## config.mk

```make
export PLATFORM = asap7
export DESIGN_NAME = r_response_waiting_memory
export DESIGN_NICKNAME = d
export VERILOG_FILES = /design/src/rtl/r_rob_pkg.sv /design/src/rtl/r_wm_free_slot_finder.sv /design/src/rtl/r_response_waiting_memory.sv
export SDC_FILE = /design/constraint.sdc
export NUM_CORES = 2
export LEC_CHECK = 0
export ABC_AREA = 0
export BUFFER_PORTS_ARGS = -buffer_cell BUFx2_ASAP7_75t_R
export CELL_PAD_IN_SITES_DETAIL_PLACEMENT = 0
export CELL_PAD_IN_SITES_GLOBAL_PLACEMENT = 1
export CORE_MARGIN = 1
export CORE_UTILIZATION = 55
export CORNER = BC
export DETAILED_ROUTE_END_ITERATION = 7
export PLACE_DENSITY = 0.94
export SYNTH_ARGS = -nofsm -noshare
export SYNTH_HDL_FRONTEND = slang
export SYNTH_SLANG_ARGS = --single-unit
```

## constraint.sdc

```tcl
# times in ps, capacitances in fF
create_clock -name clk -period 1040 [get_ports clk]
set_input_delay 208 -clock clk [delete_from_list [all_inputs] [get_ports clk]]
set_output_delay 208 -clock clk [all_outputs]
set_load 0.5 [all_outputs]
```

## src/rtl/r_rob_pkg.sv

```systemverilog
// +----------------------------------------------------------------------------+
// | Module      : r_rob_pkg                                                    |
// | Description : Shared constants and types for the R-channel reorder path.   |
// |               Holds the default configuration, the {row,col} UID width     |
// |               derivation, the UID type and the R payload record.           |
// | Revision    : 1.0 - initial release                                        |
// +----------------------------------------------------------------------------+
`default_nettype none

package r_rob_pkg;

  // Default configuration of the reorder path.
  localparam int DEF_ID_WIDTH        = 4;
  localparam int DEF_DATA_WIDTH      = 64;
  localparam int DEF_RESP_WIDTH      = 2;
  localparam int DEF_TAG_WIDTH       = 4;
  localparam int DEF_MAX_OUTSTANDING = 16;
  localparam int DEF_NUM_ROWS        = DEF_MAX_OUTSTANDING;
  localparam int DEF_NUM_COLS        = DEF_MAX_OUTSTANDING;

  // A UID is {row,col}: the row is the ORIGINAL-ID row, the column is the
  // position of the response inside that row.
  localparam int ROW_W = $clog2(DEF_NUM_ROWS);
  localparam int COL_W = $clog2(DEF_NUM_COLS);
  localparam int UID_W = ROW_W + COL_W;

  typedef logic [UID_W-1:0] uid_t;

  typedef struct packed {
    logic [DEF_ID_WIDTH-1:0]   id;
    logic [DEF_DATA_WIDTH-1:0] data;
    logic [DEF_RESP_WIDTH-1:0] resp;
    logic                      last;
    logic [DEF_TAG_WIDTH-1:0]  tagid;
  } r_payload_t;

  // Width needed to hold an occupancy value in the range 0..depth.
  function automatic int occ_width(input int depth);
    return $clog2(depth + 1);
  endfunction

endpackage

`default_nettype wire

```

## src/rtl/r_wm_free_slot_finder.sv

```systemverilog
// +----------------------------------------------------------------------------+
// | Module      : r_wm_free_slot_finder                                        |
// | Description : Lowest-index-zero priority encoder. Returns the index of the |
// |               lowest entry whose valid bit is clear and flags whether any  |
// |               such entry exists.                                           |
// | Ports       : valid    in  DEPTH  per-entry occupied bits                  |
// |               free_idx out IDX_W  lowest free index (0 when none free)     |
// |               any_free out 1      at least one entry is free               |
// | Revision    : 1.0 - initial release                                        |
// +----------------------------------------------------------------------------+
`default_nettype none

module r_wm_free_slot_finder #(
  parameter int DEPTH = 16,
  parameter int IDX_W = (DEPTH > 1) ? $clog2(DEPTH) : 1
) (
  input  logic [DEPTH-1:0] valid,
  output logic [IDX_W-1:0] free_idx,
  output logic             any_free
);

  // Scanning from the top down lets the lowest free index win the last
  // assignment.
  always_comb begin
    free_idx = '0;
    any_free = 1'b0;
    for (int i = DEPTH - 1; i >= 0; i--) begin
      if (!valid[i]) begin
        free_idx = IDX_W'(i);
        any_free = 1'b1;
      end
    end
  end

endmodule

`default_nettype wire

```

## src/rtl/r_response_waiting_memory.sv

```systemverilog
// +----------------------------------------------------------------------------+
// | Module      : r_response_waiting_memory                                    |
// | Description : Fully associative, UID-addressed holding store for read      |
// |               responses that arrived ahead of their turn in their          |
// |               ORIGINAL-ID row. Writes land in the lowest free entry one    |
// |               cycle later; releases look up the UID combinationally and    |
// |               free the matching entry at the clock edge.                   |
// | Ports       : clk, rst (async, active-high)                                |
// |               wr_en/wr_uid/wr_id/wr_data/wr_resp/wr_last/wr_tagid  store    |
// |               rel_en/rel_uid                                  release req  |
// |               rel_hit/rel_id/rel_data/rel_resp/rel_last/rel_tagid release  |
// |               full, empty, count, peak_count                 occupancy     |
// |               err_dup, err_miss, err_overflow                sticky errors |
// | Config      : R_WM_ERR_CHECK_EN - enables duplicate-UID rejection and the  |
// |               sticky error flags; when undefined the flags read 0.         |
// | Revision    : 1.0 - initial release                                        |
// +----------------------------------------------------------------------------+
`default_nettype none

module r_response_waiting_memory
  import r_rob_pkg::*;
#(
  parameter int ID_WIDTH        = DEF_ID_WIDTH,
  parameter int DATA_WIDTH      = DEF_DATA_WIDTH,
  parameter int RESP_WIDTH      = DEF_RESP_WIDTH,
  parameter int TAG_WIDTH       = DEF_TAG_WIDTH,
  parameter int MAX_OUTSTANDING = DEF_MAX_OUTSTANDING,
  parameter int NUM_ROWS        = MAX_OUTSTANDING,
  parameter int NUM_COLS        = MAX_OUTSTANDING,
  parameter int ROW_W_P         = $clog2(NUM_ROWS),
  parameter int COL_W_P         = $clog2(NUM_COLS),
  parameter int UID_W_P         = ROW_W_P + COL_W_P,
  parameter int CNT_W           = occ_width(MAX_OUTSTANDING)
) (
  input  logic                  clk,
  input  logic                  rst,
  // store side
  input  logic                  wr_en,
  input  logic [UID_W_P-1:0]    wr_uid,
  input  logic [ID_WIDTH-1:0]   wr_id,
  input  logic [DATA_WIDTH-1:0] wr_data,
  input  logic [RESP_WIDTH-1:0] wr_resp,
  input  logic                  wr_last,
  input  logic [TAG_WIDTH-1:0]  wr_tagid,
  // release side
  input  logic                  rel_en,
  input  logic [UID_W_P-1:0]    rel_uid,
  output logic                  rel_hit,
  output logic [ID_WIDTH-1:0]   rel_id,
  output logic [DATA_WIDTH-1:0] rel_data,
  output logic [RESP_WIDTH-1:0] rel_resp,
  output logic                  rel_last,
  output logic [TAG_WIDTH-1:0]  rel_tagid,
  // occupancy and status
  output logic                  full,
  output logic                  empty,
  output logic [CNT_W-1:0]      count,
  output logic [CNT_W-1:0]      peak_count,
  output logic                  err_dup,
  output logic                  err_miss,
  output logic                  err_overflow
);

  localparam int DEPTH = MAX_OUTSTANDING;
  localparam int IDX_W = (DEPTH > 1) ? $clog2(DEPTH) : 1;
  localparam logic [CNT_W-1:0] C_DEPTH = CNT_W'(DEPTH);

  typedef struct packed {
    logic [ID_WIDTH-1:0]   id;
    logic [DATA_WIDTH-1:0] data;
    logic [RESP_WIDTH-1:0] resp;
    logic                  last;
    logic [TAG_WIDTH-1:0]  tagid;
  } payload_t;

  // Storage. Only the valid bits need a reset; uid/payload are qualified by
  // valid everywhere they are read.
  logic [DEPTH-1:0]   r_valid;
  logic [UID_W_P-1:0] r_uid     [DEPTH];
  payload_t           r_payload [DEPTH];

  logic [CNT_W-1:0]   r_count;
  logic [CNT_W-1:0]   r_peak;
  logic               r_full;
  logic               r_empty;

  logic [DEPTH-1:0]   w_match;
  logic [IDX_W-1:0]   w_hit_idx;
  logic               w_any_match;
  logic [IDX_W-1:0]   w_free_idx;
  logic               w_any_free;
  logic               w_dup;
  logic               w_wr_accept;
  logic [CNT_W-1:0]   w_count_next;
  payload_t           w_wr_payload;
  payload_t           w_rel_payload;

  // --------------------------------------------------------------------------
  // Release lookup: compare rel_uid against every valid entry.
  // --------------------------------------------------------------------------
  for (genvar g = 0; g < DEPTH; g++) begin : g_match
    assign w_match[g] = rel_en && r_valid[g] && (r_uid[g] == rel_uid);
  end

  // With duplicates allowed, more than one entry can match; the lowest index
  // wins so release order follows write order into the free-slot search.
  always_comb begin
    w_hit_idx   = '0;
    w_any_match = 1'b0;
    for (int i = DEPTH - 1; i >= 0; i--) begin
      if (w_match[i]) begin
        w_hit_idx   = IDX_W'(i);
        w_any_match = 1'b1;
      end
    end
  end

  assign rel_hit       = w_any_match;
  assign w_rel_payload = w_any_match ? r_payload[w_hit_idx] : '0;
  assign rel_id        = w_rel_payload.id;
  assign rel_data      = w_rel_payload.data;
  assign rel_resp      = w_rel_payload.resp;
  assign rel_last      = w_rel_payload.last;
  assign rel_tagid     = w_rel_payload.tagid;

  // --------------------------------------------------------------------------
  // Write side. The free-slot search sees only pre-edge valid bits, so a
  // slot being released in this cycle is never reused in the same cycle.
  // --------------------------------------------------------------------------
  r_wm_free_slot_finder #(
    .DEPTH (DEPTH),
    .IDX_W (IDX_W)
  ) u_free_slot_finder (
    .valid    (r_valid),
    .free_idx (w_free_idx),
    .any_free (w_any_free)
  );

`ifdef R_WM_ERR_CHECK_EN
  // Any valid entry counts, including one being released this cycle.
  always_comb begin
    w_dup = 1'b0;
    for (int i = 0; i < DEPTH; i++) begin
      if (r_valid[i] && (r_uid[i] == wr_uid)) begin
        w_dup = 1'b1;
      end
    end
  end
`else
  assign w_dup = 1'b0;
`endif

  assign w_wr_accept  = wr_en && !r_full && w_any_free && !w_dup;

  assign w_wr_payload = '{id:    wr_id,
                          data:  wr_data,
                          resp:  wr_resp,
                          last:  wr_last,
                          tagid: wr_tagid};

  assign w_count_next = r_count + CNT_W'(w_wr_accept) - CNT_W'(w_any_match);

  // --------------------------------------------------------------------------
  // State update. A write and a release never target the same entry: the
  // write goes to an invalid slot, the release clears a valid one.
  // --------------------------------------------------------------------------
  always_ff @(posedge clk or posedge rst) begin
    if (rst) begin
      r_valid <= '0;
      r_count <= '0;
      r_peak  <= '0;
      r_full  <= 1'b0;
      r_empty <= 1'b1;
    end else begin
      if (w_wr_accept) begin
        r_valid[w_free_idx] <= 1'b1;
      end
      if (w_any_match) begin
        r_valid[w_hit_idx] <= 1'b0;
      end
      r_count <= w_count_next;
      r_full  <= (w_count_next == C_DEPTH);
      r_empty <= (w_count_next == '0);
      if (w_count_next > r_peak) begin
        r_peak <= w_count_next;
      end
    end
  end

  always_ff @(posedge clk) begin
    if (w_wr_accept) begin
      r_uid[w_free_idx]     <= wr_uid;
      r_payload[w_free_idx] <= w_wr_payload;
    end
  end

  assign count      = r_count;
  assign peak_count = r_peak;
  assign full       = r_full;
  assign empty      = r_empty;

  // --------------------------------------------------------------------------
  // Sticky protocol error flags.
  // --------------------------------------------------------------------------
`ifdef R_WM_ERR_CHECK_EN
  logic r_err_dup;
  logic r_err_miss;
  logic r_err_overflow;

  always_ff @(posedge clk or posedge rst) begin
    if (rst) begin
      r_err_dup      <= 1'b0;
      r_err_miss     <= 1'b0;
      r_err_overflow <= 1'b0;
    end else begin
      if (wr_en && w_dup) begin
        r_err_dup <= 1'b1;
      end
      if (rel_en && !w_any_match) begin
        r_err_miss <= 1'b1;
      end
      if (wr_en && r_full) begin
        r_err_overflow <= 1'b1;
      end
    end
  end

  assign err_dup      = r_err_dup;
  assign err_miss     = r_err_miss;
  assign err_overflow = r_err_overflow;
`else
  assign err_dup      = 1'b0;
  assign err_miss     = 1'b0;
  assign err_overflow = 1'b0;
`endif

endmodule

`default_nettype wire

```

==> qor.yml <==
finalCritPeriodShare_pct: 92.5
dr.pass1.iters: 4
worstSetupPathType: "input port to output port"
worst_slack_ps: 77.9
dp_cells: 6647
place_congestion: 0.581
synth_seq_cells: 1356
status: "finished, final reports clean"
ir_drop_mv: 3.63
slew_headroom_pct: 6.28
multiInputGateArea_um2: 441
m2_length_mm: 7.51
ys_warn_count: 1
holdPathEnd: "r_payload[2][56]"
hold_viol_final: 0
wl_per_cell_um: 3.08
crit_arrival_ps: 754
n_antenna_cell: 0
overflow: 0
clock_path_buffers: 3
htreeDepth: 3
placementRows: 148
p_leak_nw: 569
grt_max_degree: 123
synth_most_common_cell: "AO21x1"
grt_pass1_wl_mm: 30.7
cp-end-kind: "output port"
ys_types: 49
numCtsBuffers: 70
track_usage_pct: 13.5
syn_inst: 6620
crit_required_ps: 832
cts-resized-gates: 0
port_buffers: 182
rrSetupSlack_ps: 440
dieArea_um2: 1790
synth.top_cell.area_share_pct: 43.5
syn-cell-area_um2: 891
synth_flop_cell: "DFFHQNx1"
route.detailed.drc: 0
tightest_slew_ps: 300
max_freq_ghz: 1.04
clock-sinks: 1356
finalSetupTns_ps: 0
syn_to_final_growth_pct: 2.25
slew_viol_final: 0
fin_area_um2: 911
wl_m3_mm: 10.1
dpl-instance-area_um2: 879
min_path_cells: 2
setup_viol: 0
dp_slack_ps: 124
postLayoutCoreUtil_pct: 56.8
hp-class: "register to register"
nNetsFinal: 6445
grt_setup_unrepaired: "no"
cts_hold_buf: 0
yosysTopAreaCell: "DFFHQNx1"
seqCellArea_um2: 398
ios: 186
wl_m4_mm: 2.70
drt-initial-drc-count: 1575
cts_tree: "built"
clk_latency_ps: 85
fillCellCount: 7718
ys_seq_area_share_pct: 44.6
fp.dieW_um: 42.3
maxCapViolCount: 0
worstHoldStart: "r_payload[2][56]"
grt_pass1_vias: 52800
fin_hold_ws_ps: 47.9
p_per_area_nw_per_um2: 10400
critPathMaxFanout: 102
final_antenna_net_count: 0
fin_worst_skew_ps: 11.5
async_flop_share_pct: 2.06
core_area_um2: 1610
worstReg2RegEnd: "peak_count[2]"
fin_cells: 6776
period_minus_slack_ps: 962
r2r.worst_path.cells: 16
worstReg2RegStart: "r_uid[5][2]"
cts_root_buf: "BUFx8"
drt-total-wl_mm: 20.9
drive_above_1_share_pct: 15.6
clk_pin_slew_worst_paths_ps: 20
critPathLaunchType: "input port"
p_total_mw: 9.46
start_util_pct: 55.5
via_per_inst: 8.92
dr_total_vias: 60400
cts_setup_buffers: 0
yosys-top-cells-count: "AO21x1 (1,520), NOR2x1 (1,375), DFFHQNx1 (1,328)"
hpwl_mm: 11.6
post_synth.cell_area_avg_um2: 0.135
die_h_um: 42.3
synth.area.top_cells: "DFFHQNx1 (43%), AO21x1 (15%), NOR2x1 (13%), BUFx2 (4.8%), OR3x1 (3.7%)"
## worst max-delay path, cell delays in order
cell and delay (ps):
BUFx2 42, AO222x2 47, OR4x1 27, OR4x1 33, OA221x2 21, OR3x1 27
AO21x2 41, AO22x2 54, BUFx24 40, OA33x2 59, OA211x2 28, AOI21x1 14
BUFx2 21
## flip-flops by register name, summed over array words and instances (netlist names)
signal	cells
peak_count	5
full	1
empty	1
r_valid	16
r_uid	128
count	5
r_payload	1200
## placed cells by master (no fill, tap or decap), types with 15 or more instances in the layout
| cell type | count |
|---|---|
| OA21x2 | 109 |
| DFFASRHQNx1 | 28 |
| NAND2x1 | 36 |
| OR2x2 | 20 |
| INVx1 | 96 |
| NOR2x1 | 1371 |
| AOI21x1 | 72 |
| OR5x1 | 19 |
| BUFx16f | 66 |
| OA22x2 | 144 |
| AOI211x1 | 39 |
| AO221x1 | 45 |
| AND2x2 | 42 |
| OR4x1 | 44 |
| OA33x2 | 34 |
| BUFx3 | 47 |
| BUFx6f | 41 |
| DFFHQNx1 | 1328 |
| OA211x2 | 110 |
| BUFx2 | 192 |
| BUFx12 | 15 |
| XNOR2x2 | 88 |
| OR3x1 | 375 |
| OAI21x1 | 109 |
| AND3x1 | 151 |
| TIEHIx1 | 28 |
| AO21x1 | 1520 |
| OAI22x1 | 99 |
| XOR2x2 | 16 |
## how the worst max path moves through the flow
stage | from | endpoint | slack (ps) | depth (start not counted)
finish | rel_uid[1] | rel_data[27] | 78 | 13
global route | rel_uid[5] | rel_data[27] | 85 | 13
CTS | rel_uid[2] | rel_data[26] | 128 | 14
detailed placement | rel_uid[2] | rel_data[34] | 124 | 14
global placement | rel_uid[2] | rel_data[27] | 133 | 14
floorplan | rel_uid[7] | rel_data[0] | 316 | 14
## cell families (layout without fill, tap and decap cells)
| logic type | Yosys count | after routing | synth area share, % |
|---|---|---|---|
| AOI/OAI and AO/OA | 2313 | 2313 | 26.6 |
| xor gates and xnor gates | 104 | 104 | 1.87 |
| adders and majority gates | 1 | 1 | 0.0229 |
| buffers and inverters | 741 | 497 | 5.93 |
| DFF | 1356 | 1356 | 44.6 |
| other | 2 | 31 | 0.00982 |
| and+or+nand+nor | 2103 | 2103 | 20.9 |
## per-layer routing
metal | up-vias | track usage, % | part of all wire (%)
M1 | 22300 | - | -
M2 | 33400 | 32.9 | 36
M3 | 4354 | 27.7 | 48
M4 | 382 | 2.73 | 13
M5 | 4 | 2.50 | 2.7
M6 | 0 | 0 | 0.014
M7 | - | 0 | 0
## cell type report
| class | count | share of cell area [%] |
|---|---|---|
| Sequential cell | 1356 | 43.7 |
| Multi-Input combinational cell | 4521 | 48.4 |
| Clock buffer | 113 | 3.28 |
| Tap cell | 371 | 1.19 |
| Clock inverter | 15 | 0.186 |
| Inverter | 97 | 0.467 |
| Tie cell | 31 | 0.149 |
| Timing Repair Buffer | 272 | 2.65 |
## report_power, final
group	switching, mW	internal [mW]	leakage (nW)
clock	0.711	0.816	30.7
combinational	1.54	1.95	341
sequential	0.730	3.72	197
(Power assumes the default switching activity.)
